$ cat config.mk
export PLATFORM = asap7
export DESIGN_NAME = board_clear_ctrl
export DESIGN_NICKNAME = d
export VERILOG_FILES = /design/src/rtl/board_clear_ctrl.sv
export SDC_FILE = /design/constraint.sdc
export NUM_CORES = 1
export LEC_CHECK = 0
export ABC_AREA = 0
export ABC_CLOCK_PERIOD_IN_PS = 540
export BUFFER_PORTS_ARGS = -buffer_cell BUFx2_ASAP7_75t_R
export CAP_MARGIN = 20
export CORE_MARGIN = 1
export CORE_UTILIZATION = 40
export CORNER = BC
export DETAILED_ROUTE_END_ITERATION = 7
export MAX_ROUTING_LAYER = M5
export PLACE_DENSITY = 0.56
export SETUP_SLACK_MARGIN = 50.0
export SLEW_MARGIN = 20
export SYNTH_ARGS = -nofsm -noshare
export SYNTH_HDL_FRONTEND = slang
export SYNTH_SLANG_ARGS = --single-unit
$ cat constraint.sdc
# times in ps, capacitances in fF
create_clock -name CLOCK_50 -period 540 [get_ports CLOCK_50]
set_input_delay 135 -clock CLOCK_50 [delete_from_list [all_inputs] [get_ports CLOCK_50]]
set_output_delay 135 -clock CLOCK_50 [all_outputs]
set_load 0.5 [all_outputs]
$ cat src/rtl/board_clear_ctrl.sv
// board_clear_ctrl
// Line-clear sequencer for the one-bit-per-cell board memory. After a piece
// locks, this block scans rows bottom-up, removes every full row, moves the
// remaining rows down to close the gaps, zero-fills the rows left empty at the
// top and reports how many lines it removed. While busy is high it owns the
// board read/write port.
module board_clear_ctrl #(
    parameter int COLS   = 10,
    parameter int ROWS   = 20,
    parameter int RD_LAT = 1
) (
    input  logic       CLOCK_50,
    input  logic       resetn,
    input  logic       start,
    output logic       busy,
    output logic       done,
    output logic [4:0] lines_cleared,
    output logic [3:0] board_rx,
    output logic [4:0] board_ry,
    input  logic       board_rdata,
    output logic       board_we,
    output logic [3:0] board_wx,
    output logic [4:0] board_wy,
    output logic       board_wdata
);

    // The column counter also counts the read-latency tail of READ, so it
    // must reach COLS+RD_LAT-1. It is never narrower than the column port.
    localparam int CW_RAW = $clog2(COLS + RD_LAT + 1);
    localparam int CW     = (CW_RAW > 4) ? CW_RAW : 4;

    localparam logic [CW-1:0]       COL_ONE     = CW'(1);
    localparam logic [CW-1:0]       COL_LAST_RD = CW'(COLS + RD_LAT - 1);
    localparam logic [CW-1:0]       COL_LAST_WR = CW'(COLS - 1);
    localparam logic [CW-1:0]       COL_RD_END  = CW'(COLS);
    localparam logic signed [5:0]   ROW_TOP     = 6'(ROWS - 1);

    localparam logic [2:0] S_IDLE = 3'd0;
    localparam logic [2:0] S_READ = 3'd1;
    localparam logic [2:0] S_EVAL = 3'd2;
    localparam logic [2:0] S_COPY = 3'd3;
    localparam logic [2:0] S_FILL = 3'd4;
    localparam logic [2:0] S_DONE = 3'd5;

    // A row index is usable while its sign bit is clear; -1 marks "past row 0".
    function automatic logic is_nonneg(input logic signed [5:0] v);
        return ~v[5];
    endfunction

    // Board row address for a signed row index; negative rows map to 0.
    function automatic logic [4:0] row_addr(input logic signed [5:0] v);
        logic [4:0] a_v;
        if (is_nonneg(v)) begin
            a_v = v[4:0];
        end else begin
            a_v = 5'd0;
        end
        return a_v;
    endfunction

    // Select one cell of a buffered row without a variable-width part select.
    function automatic logic row_bit(input logic [COLS-1:0] row, input logic [CW-1:0] idx);
        logic bit_v;
        bit_v = 1'b0;
        for (int i = 0; i < COLS; i++) begin
            if (idx == CW'(i)) begin
                bit_v = row[i];
            end else begin
                bit_v = bit_v;
            end
        end
        return bit_v;
    endfunction

    // State and datapath registers
    logic [2:0]          state_r;
    logic signed [5:0]   src_r;
    logic signed [5:0]   dst_r;
    logic [CW-1:0]       col_r;
    logic [COLS-1:0]     rowbuf_r;
    logic [4:0]          cnt_r;
    logic [4:0]          lines_r;

    // Registered outputs
    logic                busy_r;
    logic                done_r;
    logic [3:0]          rx_r;
    logic [4:0]          ry_r;
    logic                we_r;
    logic [3:0]          wx_r;
    logic [4:0]          wy_r;
    logic                wdata_r;

    // Next-state values
    logic [2:0]          state_s;
    logic signed [5:0]   src_s;
    logic signed [5:0]   dst_s;
    logic [CW-1:0]       col_s;
    logic [COLS-1:0]     rowbuf_s;
    logic [4:0]          cnt_s;
    logic [4:0]          lines_s;
    logic signed [5:0]   src_dec_s;
    logic signed [5:0]   dst_dec_s;

    // Next-output values, derived from the next state so outputs line up with it
    logic                busy_s;
    logic                done_s;
    logic [3:0]          rx_s;
    logic [4:0]          ry_s;
    logic                we_s;
    logic [3:0]          wx_s;
    logic [4:0]          wy_s;
    logic                wdata_s;

    // Sequencer next-state logic: scan, evaluate, compact and fill
    always_comb begin
        state_s   = state_r;
        src_s     = src_r;
        dst_s     = dst_r;
        col_s     = col_r;
        rowbuf_s  = rowbuf_r;
        cnt_s     = cnt_r;
        lines_s   = lines_r;
        src_dec_s = src_r - 6'sd1;
        dst_dec_s = dst_r - 6'sd1;

        case (state_r)
            S_IDLE: begin
                if (start) begin
                    src_s   = ROW_TOP;
                    dst_s   = ROW_TOP;
                    cnt_s   = 5'd0;
                    lines_s = 5'd0;
                    col_s   = '0;
                    state_s = S_READ;
                end else begin
                    state_s = S_IDLE;
                end
            end

            S_READ: begin
                // Data for the address issued k cycles ago lands now.
                for (int i = 0; i < COLS; i++) begin
                    if (col_r == CW'(i + RD_LAT)) begin
                        rowbuf_s[i] = board_rdata;
                    end else begin
                        rowbuf_s[i] = rowbuf_r[i];
                    end
                end
                if (col_r == COL_LAST_RD) begin
                    col_s   = '0;
                    state_s = S_EVAL;
                end else begin
                    col_s   = col_r + COL_ONE;
                end
            end

            S_EVAL: begin
                col_s = '0;
                if (&rowbuf_r) begin
                    // Full row: drop it, keep the write pointer where it is.
                    cnt_s = cnt_r + 5'd1;
                    src_s = src_dec_s;
                    if (is_nonneg(src_dec_s)) begin
                        state_s = S_READ;
                    end else if (is_nonneg(dst_r)) begin
                        state_s = S_FILL;
                    end else begin
                        state_s = S_DONE;
                    end
                end else if (src_r != dst_r) begin
                    // Surviving row above a gap: move it down.
                    state_s = S_COPY;
                end else begin
                    // Surviving row already in place: nothing to write.
                    src_s = src_dec_s;
                    dst_s = dst_dec_s;
                    if (is_nonneg(src_dec_s)) begin
                        state_s = S_READ;
                    end else if (is_nonneg(dst_dec_s) && (cnt_r != 5'd0)) begin
                        state_s = S_FILL;
                    end else begin
                        state_s = S_DONE;
                    end
                end
            end

            S_COPY: begin
                if (col_r == COL_LAST_WR) begin
                    col_s = '0;
                    src_s = src_dec_s;
                    dst_s = dst_dec_s;
                    // A copy only happens after a clear, so the fill is never empty.
                    if (is_nonneg(src_dec_s)) begin
                        state_s = S_READ;
                    end else begin
                        state_s = S_FILL;
                    end
                end else begin
                    col_s = col_r + COL_ONE;
                end
            end

            S_FILL: begin
                if (col_r == COL_LAST_WR) begin
                    col_s = '0;
                    dst_s = dst_dec_s;
                    if (is_nonneg(dst_dec_s)) begin
                        state_s = S_FILL;
                    end else begin
                        state_s = S_DONE;
                    end
                end else begin
                    col_s = col_r + COL_ONE;
                end
            end

            S_DONE: begin
                lines_s = cnt_r;
                state_s = S_IDLE;
            end

            default: begin
                state_s = S_IDLE;
            end
        endcase
    end

    // Board port and status values for the cycle after this edge
    always_comb begin
        busy_s  = (state_s != S_IDLE);
        done_s  = (state_s == S_DONE);
        rx_s    = rx_r;
        ry_s    = ry_r;
        wx_s    = wx_r;
        wy_s    = wy_r;
        we_s    = (state_s == S_COPY) || (state_s == S_FILL);
        wdata_s = 1'b0;

        // Read address advances only on the issue cycles, then holds.
        if ((state_s == S_READ) && (col_s < COL_RD_END)) begin
            rx_s = 4'(col_s);
            ry_s = row_addr(src_s);
        end else begin
            rx_s = rx_r;
            ry_s = ry_r;
        end

        if (we_s) begin
            wx_s = 4'(col_s);
            wy_s = row_addr(dst_s);
            if (state_s == S_COPY) begin
                wdata_s = row_bit(rowbuf_s, col_s);
            end else begin
                wdata_s = 1'b0;
            end
        end else begin
            wx_s    = wx_r;
            wy_s    = wy_r;
            wdata_s = 1'b0;
        end
    end

    // State, datapath and output registers with synchronous active-low reset
    always_ff @(posedge CLOCK_50) begin
        if (!resetn) begin
            state_r  <= S_IDLE;
            src_r    <= ROW_TOP;
            dst_r    <= ROW_TOP;
            col_r    <= '0;
            rowbuf_r <= '0;
            cnt_r    <= 5'd0;
            lines_r  <= 5'd0;
            busy_r   <= 1'b0;
            done_r   <= 1'b0;
            rx_r     <= 4'd0;
            ry_r     <= 5'd0;
            we_r     <= 1'b0;
            wx_r     <= 4'd0;
            wy_r     <= 5'd0;
            wdata_r  <= 1'b0;
        end else begin
            state_r  <= state_s;
            src_r    <= src_s;
            dst_r    <= dst_s;
            col_r    <= col_s;
            rowbuf_r <= rowbuf_s;
            cnt_r    <= cnt_s;
            lines_r  <= lines_s;
            busy_r   <= busy_s;
            done_r   <= done_s;
            rx_r     <= rx_s;
            ry_r     <= ry_s;
            we_r     <= we_s;
            wx_r     <= wx_s;
            wy_r     <= wy_s;
            wdata_r  <= wdata_s;
        end
    end

    assign busy          = busy_r;
    assign done          = done_r;
    assign lines_cleared = lines_r;
    assign board_rx      = rx_r;
    assign board_ry      = ry_r;
    assign board_we      = we_r;
    assign board_wx      = wx_r;
    assign board_wy      = wy_r;
    assign board_wdata   = wdata_r;

endmodule

Word-level counts from Yosys, hierarchy flattened
Cells that the tools add are included.
{ "word_totals": {"ff_bits": 61, "in_bits": 4, "out_inout_bits": 27, "wordCells": 120} }
{ "op_classes": {"n_addsub": 4, "magnitude_cmp": 1, "eq_ne": 31, "muxes": 54, "n_bitwise": 1, "reduce_logical": 14} }
{ "op_table": {"columns": ["operator", "n"], "rows": [
  ["two-way mux 6 bit", 8],
  ["one-hot mux 6 bit (3 select lines)", 2],
  ["equality test 4 x 3 -> 1 bit (second input constant)", 8],
  ["two-way mux 1 bit", 24],
  ["two-way mux 3 bit", 8],
  ["equality test 4 bit (second input constant)", 5],
  ["two-way mux 5 bit", 4],
  ["one-hot mux 5 bit (2 select lines)", 2],
  ["equality test 4 x 2 -> 1 bit (second input constant)", 4],
  ["one-hot mux 4 bit (4 select lines)", 1],
  ["one-hot mux 3 bit (5 select lines)", 1],
  ["equality test 3 bit (second input constant)", 4],
  ["two-way mux 4 bit", 3],
  ["subtractor 6 x 2 -> 6 bit (second input constant)", 2],
  ["two-way mux 10 bit", 1],
  ["AND reduction 10 bit", 1],
  ["equality test 3 x 2 -> 1 bit (second input constant)", 3],
  ["equality test 4 x 1 -> 1 bit (second input constant)", 2],
  ["equality test 3 x 1 -> 1 bit (second input constant)", 2],
  ["inequality test 6 bit", 1],
  ["AND reduction 3 bit", 2],
  ["adder 5 x 1 -> 5 bit (second input constant)", 1],
  ["nonzero test 5 bit", 1],
  ["adder 4 x 1 -> 4 bit (second input constant)", 1],
  ["other kinds (11)", 14]
]} }

Logic depth before layout (Yosys ltp)
Gate-level depths: netlist of the first run.
{ "depth": {"ltp_word": 14, "mapped_depth": 10, "ltp_nobuf": 8} }

Worst setup path before layout of the first run
OpenSTA, ideal clock, no wires.
{ "synth_path": {"path_kind": "input to register", "start": "in start", "end": "reg wdata_r (netlist: board_wdata)", "setup_ps": 10.1, "arrival_time_ps": 291.4, "required_time_ps": 529.9, "slack_ps": 238.5, "path_stages": 7, "path_buffers": 0, "path_cell_list": "OA21x2 > OA21x2 > AO221x1 > AND3x1 > OA211x2 > OA31x2 > OA211x2"} }
{ "synth_between": {"elab_chain_len": 13, "word_cells_on_any_way": 28, "cone_classes": "eq/ne: 11; mux: 14; reduce/logical: 3"} }
{ "synth_rtl": {"columns": ["element", "line_no", "text"], "rows": [
  ["start: declaration", "14", "input logic start,"],
  ["two-way mux 4 bit", "129", "if (start) begin"],
  ["one-hot mux 4 bit (4 select lines)", "127", "case (state_r)"],
  ["logical NOT 4 bit", "66", "if (idx == CW'(i)) begin"],
  ["two-way mux 1 bit (10 in a row)", "66", null],
  ["end signal: assignment", "297", "wdata_r <= wdata_s;"],
  ["end: declaration", "92", "logic wdata_r;"]
]} }
Parallel ways exist; a longest one is shown, timed or not.
A chain may end at the register's enable or synchronous reset.

Worst setup path after layout of the first run
{ "layout_path": {"start": "reg state_r[1]", "end": "reg wy_r[1] (netlist: board_wy[1])"} }
{ "layout_between": {"elab_chain_len": 4, "word_cells_on_any_way": 15, "cone_classes": "eq/ne: 6; mux: 6; reduce/logical: 3"} }
{ "layout_rtl": {"columns": ["element", "line_no", "text"], "rows": [
  ["start: declaration", "76", "logic [2:0] state_r;"],
  ["start signal: assignment", "283", "state_r <= state_s;"],
  ["equality test 3 bit, or another cell as far along", "127", null],
  ["one-hot mux 3 bit (5 select lines) / OR reduction 2 bit (equally long branches)", null, null],
  ["equality test 3 x 2 -> 1 bit, or another cell as far along", "237", "we_s = (state_s == S_COPY) || (state_s == S_FILL);"],
  ["logical OR 1 bit / two-way mux 5 bit (equally long branches)", "237, 53", null],
  ["end signal: assignment", "296", "wy_r <= wy_s;"],
  ["end: declaration", "91", "logic [4:0] wy_r;"]
]} }
Parallel ways exist; a longest one is shown, timed or not.

==> out/qor.csv, run 1 <==
metric,value,unit
run_status,completed,
reg2regPathDepth,8,
cts.root.buffer_cell,BUFx4_ASAP7_75t_R,
synthesis.instances,415,
initial_utilization,0.408,
hold-path-endpoint,board_wy[4],
hold_path_class,flop to flop,
synth.yosys.warnings,1,
max-cap-violations,0,
pwr-share-comb,0.123,
synthDominantCellAreaShare,0.351,
worst_path_dominant_cell_family,simple AND/OR/NAND/NOR gates,
most-common-layout-cells,"DFFHQNx1_ASAP7_75t_R, INVx1_ASAP7_75t_R, AND2x2_ASAP7_75t_R",
hold_slack,45.9,ps
post-cts-setup-buffers,0,
setup.worst_path.start_class,flop,
grt_max_degree,51,
switching_share,0.261,
synth_area,50.7,um^2
crit_buf_inv,1,
syn-mean-instance-area,0.122,um^2
diodes_inserted,0,
clkTransAtPathRegs,16,ps
min-delay-start,board_wy[4],
clockPowerShare,0.370,
routedLengthm2,469,um
cpMaxStageDelayCell,DFFHQNx1_ASAP7_75t_R,
tritoncts.num_buffers,9,
finalSetupTns,0,ps
layout.cells.most_common,DFFHQNx1_ASAP7_75t_R,
rsz0062_at_grt,no,
cts_max_path_buffers,2,
design.core.area,124,um^2
drc,0,
cts_tree,built,
core.rowCount,41,
cts_hold_repair.buffers,0,
worst-slew-pin-transition,127,ps
end_kind,flop,
htree_num_levels,3,
number_of_nets_in_the_layout,444,
finalCritPeriodShare,0.575,
synthDistinctLibCells,36,
route.antenna.remaining_nets,0,
netSwitchingPower,90.8,uW
setup.worst_path.class,flop to flop,
relSlewSlack,0.603,
routed_wire_per_std_cell,1.99,um
report.final.setup_viol,0,
drt_first_iter_violations,66,
postRouteWirelength,1.05,mm
die_width,13.3,um
sequentialPowerShare,0.508,
synth_seq_area_share,0.351,
peak_fanout_along_the_critical_path,15,
die-height,13.3,um
cp_cell_sequence,INVx1 > AND3x2 > OA211x2 > OR4x2 > NAND2x1 > AOI21x1 > NOR2x1 > AO32x1,
max-vdd-ir-drop,4010,uV
dr.pass1.iters,4,
areaGrowthSynthToFinish,9.86,%
cellPowerDensity,6240,nW/um^2
rd_place_congestion,0.615,
cp_data_required_time,578,ps
fin_skew,2.71,ps
globalRoute.totalOverflow,0,
cell_count_of_the_worst_hold_path,2,
wl_m3,477,um
cts.sink_count,61,
floorplan.die_area,176,um^2
cts_resized,0,
max_clock_freq,3220,MHz
finalHoldViolations,0,
routed-via-count,3664,
m4RoutedLength,72,um
layout_cell_share_with_drive_strength_beyond_1,0.366,
max_stage_delay,63,ps
timing.rr.start,state_r[1],
worst_skew_pair_latency,47,ps
grt_first_pass_wirelength,1.66,mm
grt.total_usage,0.0969,
synth.area.top_cells,"DFFHQNx1_ASAP7_75t_R, AND2x2_ASAP7_75t_R, AO21x1_ASAP7_75t_R",
detailedPlacementHpwl,777,um
yosys.area.top_type,DFFHQNx1_ASAP7_75t_R,
placement.io_buffers,30,
synthesized_nets,419,
count_of_final_max_slew_check_failures,0,
postSynthRegisterBits,61,
p_leak,36.9,nW
worst-endpoint-arrival,349,ps
crit-reg2reg-capture,board_wy[1],
internal_power,257,uW
viasPerCell,6.95,
boundaryPins,31,
final_period_demand_of_the_worst_path,311,ps
via_count_of_the_first_global_routing_pass,3301,
regToRegSetupSlack,229,ps
worstSetupPathDepth,8,
==> power by group through the flow <==
stage	Sequential [mW]	Combinational, mW	Clock, mW
detailed placement	0.183	0.0427	0
global route	0.177	0.0450	0.137
global placement	0.183	0.0426	0
finish	0.177	0.0427	0.129
CTS	0.177	0.0428	0.131
floorplan	0.181	0.0383	0
==> flip-flops by register name, indices dropped and copies added (netlist names) <==
name	cells
board_rx	4
board_ry	5
board_wdata	1
board_we	1
board_wx	4
board_wy	5
busy	1
cnt_r	5
col_r	4
done	1
dst_r	6
lines_cleared	5
rowbuf_r	10
src_r	6
state_r	3
==> worst reg2reg max path: cells and delay by family (launching register included) <==
| family | cells | stage delay (ps) |
|---|---|---|
| AO/OA/AOI/OAI | 3 | 98 |
| buffers and inverters | 1 | 29 |
| flip-flops | 1 | 63 |
| AND/OR/NAND/NOR | 4 | 112 |
==> how the worst max path moves through the flow <==
stage	start	slack [ps]	end
2_1_floorplan	start	238	board_wdata
3_3_place_gp	start	207	board_ry[1]
3_5_place_dp	start	206	board_ry[1]
4_1_cts	state_r[1]	231	board_wy[1]
5_1_grt	state_r[1]	217	board_wy[2]
6_report	state_r[1]	229	board_wy[1]
==> metal layers <==
layer / part of all wire / vias up / global-route usage
M1: - / 1483 / -
M2: 0.45 / 1978 / 0.183
M3: 0.46 / 169 / 0.136
M4: 0.069 / 34 / 0.0209
M5: 0.026 / 0 / 0.0256
M6: 0 / 0 / -
M7: 0 / - / -
==> cells by family after synthesis <==
group	Yosys count	synth area share
xor gates and xnor gates	14	0.0443
buffers and inverters	66	0.0673
AOI/OAI and AO/OA	99	0.214
DFF	61	0.351
and+or+nand+nor	175	0.323
==> cell usage after synthesis <==
cell type,number
AND2x2_ASAP7_75t_R,40
AND3x1_ASAP7_75t_R,26
AND3x2_ASAP7_75t_R,1
AND4x1_ASAP7_75t_R,7
AND5x1_ASAP7_75t_R,6
AND5x2_ASAP7_75t_R,1
AO21x1_ASAP7_75t_R,28
AO21x2_ASAP7_75t_R,1
AO221x1_ASAP7_75t_R,3
AO22x1_ASAP7_75t_R,2
AO32x1_ASAP7_75t_R,8
AO33x2_ASAP7_75t_R,2
AOI211x1_ASAP7_75t_R,1
AOI21x1_ASAP7_75t_R,13
BUFx2_ASAP7_75t_R,13
BUFx3_ASAP7_75t_R,3
DFFHQNx1_ASAP7_75t_R,61
INVx1_ASAP7_75t_R,49
INVx2_ASAP7_75t_R,1
NAND2x1_ASAP7_75t_R,26
NAND3x1_ASAP7_75t_R,3
NOR2x1_ASAP7_75t_R,18
NOR3x1_ASAP7_75t_R,2
OA211x2_ASAP7_75t_R,15
OA21x2_ASAP7_75t_R,19
OA31x2_ASAP7_75t_R,2
OAI21x1_ASAP7_75t_R,5
OR2x2_ASAP7_75t_R,18
OR2x4_ASAP7_75t_R,1
OR3x1_ASAP7_75t_R,17
OR4x1_ASAP7_75t_R,6
OR4x2_ASAP7_75t_R,1
OR5x1_ASAP7_75t_R,1
OR5x2_ASAP7_75t_R,1
XNOR2x2_ASAP7_75t_R,10
XOR2x2_ASAP7_75t_R,4
==> stage by stage <==
stage	instances	area [um^2]	utilization	power (mW)	setup WS (ps)
final	527	55.7	0.448	0.348	229
after global routing	527	55.7	0.448	0.359	217
after CTS	527	55.7	0.448	0.351	231
after detailed placement	511	54.1	0.435	0.225	206
after global placement	511	54.1	0.435	0.225	207
after floorplan	415	50.7	-	0.219	238
==> area by class of cell <==
type / count / area (um^2)
clock buffers: 13 / 1.41
clock inverters: 3 / 0.219
fillers: 620 / 68.6
inverters: 50 / 2.20
multi-input cells: 288 / 29.5
flip-flops and latches: 61 / 17.8
well taps: 82 / 2.39
repair buffers: 30 / 2.19
Note: power is estimated with default switching activity, not from simulation.
==> run 2, diff against run 1 <==
Settings changed: ABC_AREA 0 to 1, ABC_CLOCK_PERIOD_IN_PS 540 to 270, PLACE_DENSITY 0.56 to 0.58.
Clock period 540 ps to 270 ps, I/O delays scaled along.
==> out/qor.csv, run 2 <==
metric,value,unit,change
drc,0,,unchanged
placed_cells,659,,was 511
final.fill_count,818,,was 620
die-height,14.5,um,was 13.3 um
total_power,866,uW,was 348 uW
max-vdd-ir-drop,4080,uV,was 4010 uV
internal_power,631,uW,was 257 uW
placement.io_buffers,30,,unchanged
cts_hold_repair.buffers,0,,unchanged
run_status,completed,,unchanged
synthesis.instances,524,,was 415
hold_path_class,input port to flop,,was flop to flop
postSynthRegisterBits,61,,unchanged
design.core.area,151,um^2,was 124 um^2
register_with_the_highest_flop_count,rowbuf_r,,unchanged
areaGrowthSynthToFinish,26.0,%,was 9.86%
synth.area.top_cells,"DFFHQNx1_ASAP7_75t_R, NAND2x1_ASAP7_75t_R, NOR2x1_ASAP7_75t_R",,"was DFFHQNx1_ASAP7_75t_R, AND2x2_ASAP7_75t_R, AO21x1_ASAP7_75t_R"
crit_buf_inv,3,,was 1
cellPowerDensity,11100,nW/um^2,was 6240 nW/um^2
cts.root.buffer_cell,BUFx4_ASAP7_75t_R,,unchanged
pwr-share-comb,0.171,,was 0.123
rd_place_congestion,0.646,,was 0.615
via_count_of_the_first_global_routing_pass,4281,,was 3301
synthesized_nets,528,,was 419
cpMaxStageDelayCell,DFFHQNx2_ASAP7_75t_R,,was DFFHQNx1_ASAP7_75t_R
most-common-layout-cells,"INVx1_ASAP7_75t_R, BUFx3_ASAP7_75t_R, NAND2x1_ASAP7_75t_R",,"was DFFHQNx1_ASAP7_75t_R, INVx1_ASAP7_75t_R, AND2x2_ASAP7_75t_R"
cts_tree,built,,unchanged
switching_share,0.271,,was 0.261
route.antenna.remaining_nets,0,,unchanged
async_reset_ff_frac,0,,unchanged
layout_cell_share_with_drive_strength_beyond_1,0.404,,was 0.366
grt_max_degree,23,,was 51
detailedPlace.worstSlack,14.6,ps,was 206 ps
yosys.area.top_type,DFFHQNx1_ASAP7_75t_R,,unchanged
max_stage_delay,54,ps,was 63 ps
peak_fanout_along_the_critical_path,8,,was 15
netSwitchingPower,235,uW,was 90.8 uW
clockPowerShare,0.419,,was 0.370
largest_register_ffs,10,,unchanged
number_of_nets_in_the_layout,647,,was 444
synth_area,62.0,um^2,was 50.7 um^2
routed_wire_per_std_cell,1.77,um,was 1.99 um
detailedPlacementHpwl,1.00,mm,was 777 um
layoutNonFillerInstCount,738,,was 527
postRouteWirelength,1.31,mm,was 1.05 mm
grt.total_usage,0.105,,was 0.0969
globalRoute.totalOverflow,0,,unchanged
finalSetupTns,0,ps,unchanged
die_width,14.5,um,was 13.3 um
synth.most_common_cell,INVx1_ASAP7_75t_R,,was DFFHQNx1_ASAP7_75t_R
fin_skew,3.02,ps,was 2.71 ps
relSlewSlack,0.638,,was 0.603
netlist_top_cells_count,"INVx1_ASAP7_75t_R, NAND2x1_ASAP7_75t_R, NOR2x1_ASAP7_75t_R, DFFHQNx1_ASAP7_75t_R, OAI21x1_ASAP7_75t_R",,"was DFFHQNx1_ASAP7_75t_R, INVx1_ASAP7_75t_R, AND2x2_ASAP7_75t_R, AO21x1_ASAP7_75t_R"
multiInputGateArea,39.6,um^2,was 29.5 um^2
synth_top_flop_cell,DFFHQNx1_ASAP7_75t_R,,unchanged
cts.sink_count,61,,unchanged
floorplan.die_area,209,um^2,was 176 um^2
synth_adder_area_share,0,,unchanged
p_leak,58.9,nW,was 36.9 nW
combinational_family_with_the_most_area_after_synthesis,simple AND/OR/NAND/NOR gates,,unchanged
worst-slew-pin-transition,116,ps,was 127 ps
synth.yosys.warnings,1,,unchanged
worst_skew_pair_latency,48,ps,was 47 ps
routed-via-count,4440,,was 3664
htree_num_levels,3,,unchanged
initial_utilization,0.411,,was 0.408
count_of_final_max_slew_check_failures,0,,unchanged
cp_data_required_time,305,ps,was 578 ps
cp_cell_sequence,BUFx6f > AOI21x1 > INVx2 > NAND2x2 > NOR2x1 > OAI21x1 > NAND2x2 > OAI21x1 > INVx2 > NOR3x2 > NAND2x1 > AOI21x1,,was INVx1 > AND3x2 > OA211x2 > OR4x2 > NAND2x1 > AOI21x1 > NOR2x1 > AO32x1
finalCritPeriodShare,0.870,,was 0.575
report.final.setup_viol,0,,unchanged
synth-xor-area-share,0.0350,,was 0.0443
tritoncts.num_buffers,9,,unchanged
max-cap-violations,0,,unchanged
diodes_inserted,0,,unchanged
clkTransAtPathRegs,16,ps,about the same
synth_seq_area_share,0.287,,was 0.351
finalHoldViolations,0,,unchanged
sequentialPowerShare,0.409,,was 0.508
drt_first_iter_violations,73,,was 66
viasPerCell,6.02,,was 6.95
rsz0062_at_grt,yes,,was no
final_period_demand_of_the_worst_path,235,ps,was 311 ps
end_kind,flop,,unchanged
synth_compound_gate_area_share,0.205,,was 0.214
biggestRegsByFlops,"rowbuf_r (10), dst_r (6), src_r (6)",,unchanged
grt_first_pass_wirelength,2.12,mm,was 1.66 mm
worst_path_dominant_cell_family,simple AND/OR/NAND/NOR gates,,unchanged
area.sequential,18.0,um^2,was 17.8 um^2
dr.pass1.iters,4,,unchanged
layout.cells.most_common,INVx1_ASAP7_75t_R,,was DFFHQNx1_ASAP7_75t_R
synthDistinctLibCells,31,,was 36
core.rowCount,45,,was 41
setup_ws,35.1,ps,was 229 ps
fraction_of_the_mapped_netlist_area_in_simple_logic_gates,0.383,,was 0.323
max_clock_freq,4260,MHz,was 3220 MHz
setup.worst_path.start_class,flop,,unchanged
worst-endpoint-arrival,270,ps,was 349 ps
cts_max_path_buffers,2,,unchanged
syn-mean-instance-area,0.118,um^2,was 0.122 um^2
boundaryPins,31,,unchanged
synthDominantCellAreaShare,0.287,,was 0.351
setup.worst_path.class,flop to flop,,unchanged
==> run 2: metal layers <==
layer	GRT usage	routed length, um
M2	0.184	565
M3	0.161	651
M4	0.0249	64
M5	0.0214	28
M6	-	0
M7	-	0
==> run 2: what timing repair did <==
item	4_1_cts	5_1_grt
endpoints found under the setup margin	26	23
hold endpoints to repair	0	0
pin swaps	41	12
gates resized for setup	35	8
setup buffers	51	12
==> run 2: cell type report <==
cell class                      instances  share of cell area
Clock buffer                           14              0.0284
Timing Repair Buffer                  121               0.144
Multi-Input combinational cell        361               0.507
Clock inverter                          2             0.00243
Inverter                               89              0.0547
Sequential cell                        61               0.230
Tap cell                               90              0.0336
==> run 2: worst paths after layout <==
path                    start     endpoint  slack (ps)  cells past startpoint
setup / recovery   state_r[1]  board_ry[0]          35                     12
hold / removal         resetn     dst_r[1]          38                      2
setup reg to reg   state_r[1]  board_ry[0]          35                     12
hold reg to reg   board_ry[1]  board_ry[1]          44                      3
==> run 2: kinds of logic (layout without fill, tap and decap cells) <==
| group | after synthesis | after routing |
|---|---|---|
| flip-flops | 61 | 61 |
| XOR/XNOR | 13 | 13 |
| buffers and inverters | 102 | 226 |
| AO/OA/AOI/OAI | 113 | 113 |
| AND/OR/NAND/NOR | 235 | 235 |
==> run 2: power by group through the flow <==
stage          clock [mW]  sequential [mW]  combinational [mW]
6_report            0.363            0.354               0.148
5_1_grt             0.379            0.354               0.155
4_1_cts             0.366            0.354               0.146
3_5_place_dp            0            0.368               0.123
3_3_place_gp            0            0.368               0.123
2_1_floorplan           0            0.366               0.102
==> run 2: metrics by stage <==
step | hold slack (ps) | util | instance area [um^2]
after global routing | 34.8 | 0.518 | 78.1
after detailed placement | 43.8 | 0.451 | 68.0
final | 37.9 | 0.518 | 78.1
after CTS | 36.6 | 0.509 | 76.7
after global placement | 43.3 | 0.451 | 68.0
after floorplan | 42.7 | - | 62.1
==> run 3, diff against run 2 <==
Settings changed: CORE_UTILIZATION 40 to 55, PLACE_DENSITY 0.58 to 0.75.
==> out/qor.csv, run 3 (synthesized netlist as in run 2, its figures left out) <==
metric,value,unit,change
run_status,completed,,unchanged
clkTransAtPathRegs,28,ps,was 16 ps
drc,0,,unchanged
initial_utilization,0.557,,was 0.411
via_count_of_the_first_global_routing_pass,4171,,was 4281
cts_max_path_buffers,2,,unchanged
setup.worst_path.class,flop to flop,,unchanged
rd_place_congestion,0.621,,was 0.646
diodes_inserted,0,,unchanged
most-common-layout-cells,"BUFx3_ASAP7_75t_R, INVx1_ASAP7_75t_R, NAND2x1_ASAP7_75t_R",,"was INVx1_ASAP7_75t_R, BUFx3_ASAP7_75t_R, NAND2x1_ASAP7_75t_R"
final_period_demand_of_the_worst_path,236,ps,was 235 ps
grt_first_pass_wirelength,1.96,mm,was 2.12 mm
drt_first_iter_violations,69,,was 73
die-height,12.6,um,was 14.5 um
tritoncts.num_buffers,9,,unchanged
report.final.setup_viol,0,,unchanged
wl_m3,622,um,was 651 um
design.core.area,111,um^2,was 151 um^2
routedLengthm2,506,um,was 565 um
crit_buf_inv,2,,was 3
boundaryPins,31,,unchanged
viasPerCell,6.30,,was 6.02
grt.total_usage,0.124,,was 0.105
cts.root.buffer_cell,BUFx2_ASAP7_75t_R,,was BUFx4_ASAP7_75t_R
register_with_the_highest_flop_count,rowbuf_r,,unchanged
max_stage_delay,58,ps,was 54 ps
dr.pass1.iters,3,,was 4
number_of_nets_in_the_layout,639,,was 647
cts.sink_count,61,,unchanged
cts_tree,built,,unchanged
layout_cell_share_with_drive_strength_beyond_1,0.392,,was 0.404
relSlewSlack,0.652,,was 0.638
routed-via-count,4525,,was 4440
final.fill_count,543,,was 818
worst_skew_pair_latency,48,ps,about the same
count_of_final_max_slew_check_failures,0,,unchanged
layout.cells.most_common,BUFx3_ASAP7_75t_R,,was INVx1_ASAP7_75t_R
biggestRegsByFlops,"rowbuf_r (10), dst_r (6), src_r (6)",,unchanged
floorplan.die_area,159,um^2,was 209 um^2
placement.io_buffers,30,,unchanged
postRouteWirelength,1.24,mm,was 1.31 mm
max-vdd-ir-drop,8910,uV,was 4080 uV
largest_register_ffs,10,,unchanged
areaGrowthSynthToFinish,22.8,%,was 26.0%
cp_data_required_time,308,ps,was 305 ps
htree_num_levels,3,,unchanged
peak_fanout_along_the_critical_path,8,,unchanged
cellPowerDensity,10800,nW/um^2,was 11100 nW/um^2
setup_ws,33.6,ps,was 35.1 ps
routed_wire_per_std_cell,1.73,um,was 1.77 um
rsz0062_at_grt,yes,,unchanged
cpMaxStageDelayCell,DFFHQNx2_ASAP7_75t_R,,unchanged
finalCritPeriodShare,0.876,,was 0.870
p_leak,56.0,nW,was 58.9 nW
finalHoldViolations,0,,unchanged
grt_max_degree,31,,was 23
max-cap-violations,0,,unchanged
worst-slew-pin-transition,111,ps,was 116 ps
core.rowCount,39,,was 45
m4RoutedLength,88,um,was 64 um
worst-endpoint-arrival,274,ps,was 270 ps
cp_cell_sequence,BUFx3 > NAND2x2 > NOR2x2 > NAND2x2 > OAI21x1 > AO21x2 > OAI21x1 > INVx2 > NOR3x2 > NAND2x1 > AOI21x1,,was BUFx6f > AOI21x1 > INVx2 > NAND2x2 > NOR2x1 > OAI21x1 > NAND2x2 > OAI21x1 > INVx2 > NOR3x2 > NAND2x1 > AOI21x1
die_width,12.6,um,was 14.5 um
end_kind,flop,,unchanged
setup.worst_path.start_class,flop,,unchanged
detailedPlace.worstSlack,16.1,ps,was 14.6 ps
cts_hold_repair.buffers,0,,unchanged
fin_skew,4.85,ps,was 3.02 ps
globalRoute.totalOverflow,0,,unchanged
route.antenna.remaining_nets,0,,unchanged
detailedPlacementHpwl,910,um,was 1.00 mm
finalSetupTns,0,ps,unchanged
worst_path_dominant_cell_family,simple AND/OR/NAND/NOR gates,,unchanged
hold_path_class,input port to flop,,unchanged
max_clock_freq,4230,MHz,was 4260 MHz
[run 3: cell types whose count changed in the layout (fill, tap and decap cells not counted), moves of 3 or more]
cell	change
BUFx2_ASAP7_75t_R	+8
NAND2x1_ASAP7_75t_R	+5
BUFx4_ASAP7_75t_R	-9
BUFx3_ASAP7_75t_R	+3
BUFx6f_ASAP7_75t_R	-10
NAND2x2_ASAP7_75t_R	-5
[run 3: final timing paths]
kind | startpoint | to | slack (ps) | cells after the start
setup / recovery | state_r[1] | board_ry[3] | 34 | 11
hold / removal | board_rdata | rowbuf_r[2] | 45 | 3
setup reg to reg | state_r[1] | board_ry[3] | 34 | 11
hold reg to reg | board_ry[2] | board_ry[2] | 45 | 3
[run 3: worst reg2reg max path, stage by stage, from the launching register on]
cell,delay [ps]
DFFHQNx2_ASAP7_75t_R,58
BUFx3_ASAP7_75t_R,21
NAND2x2_ASAP7_75t_R,10
NOR2x2_ASAP7_75t_R,12
NAND2x2_ASAP7_75t_R,18
OAI21x1_ASAP7_75t_R,10
AO21x2_ASAP7_75t_R,24
OAI21x1_ASAP7_75t_R,16
INVx2_ASAP7_75t_R,12
NOR3x2_ASAP7_75t_R,22
NAND2x1_ASAP7_75t_R,13
AOI21x1_ASAP7_75t_R,10
[run 3: timing repair]
action                     in CTS  in global routing
cloned                          1                  0
setup buffers                  31                 31
pin swaps                      20                 26
setup endpoints to repair      25                 23
gates resized for setup        22                 10
[run 3: layer usage]
metal,global-route usage,part of all wire,vias up
M7,-,0,-
M6,-,0,0
M5,0.0262,0.019,0
M4,0.0200,0.071,24
M3,0.191,0.50,199
M2,0.225,0.41,2446
M1,-,-,1856
[run 3: area by class of cell]
type | instances | area (um^2) | area share
Clock inverter | 4 | 0.569 | 0.00747
Multi-Input combinational cell | 361 | 39.4 | 0.517
Inverter | 89 | 4.24 | 0.0557
Tap cell | 78 | 2.27 | 0.0299
Timing Repair Buffer | 113 | 9.91 | 0.130
Sequential cell | 61 | 18.0 | 0.236
Clock buffer | 12 | 1.76 | 0.0232
[run 3: per-stage QoR]
| stage | cell area (um^2) | instances | hold slack, ps | util | power (mW) |
|---|---|---|---|---|---|
| floorplan | 62.1 | 524 | 42.7 | - | 0.468 |
| global placement | 67.1 | 639 | 43.2 | 0.602 | 0.486 |
| detailed placement | 67.1 | 639 | 43.8 | 0.602 | 0.487 |
| CTS | 72.9 | 687 | 42.3 | 0.654 | 0.814 |
| global route | 76.1 | 718 | 41.3 | 0.683 | 0.846 |
| finish | 76.1 | 718 | 44.5 | 0.683 | 0.826 |
[run 3: power breakdown]
| group | total (mW) | internal [mW] | leakage [nW] | switching (mW) |
|---|---|---|---|---|
| registers | 0.354 | 0.348 | 10.3 | 0.00618 |
| logic | 0.144 | 0.0591 | 43.9 | 0.0851 |
| clock network | 0.328 | 0.179 | 1.81 | 0.149 |
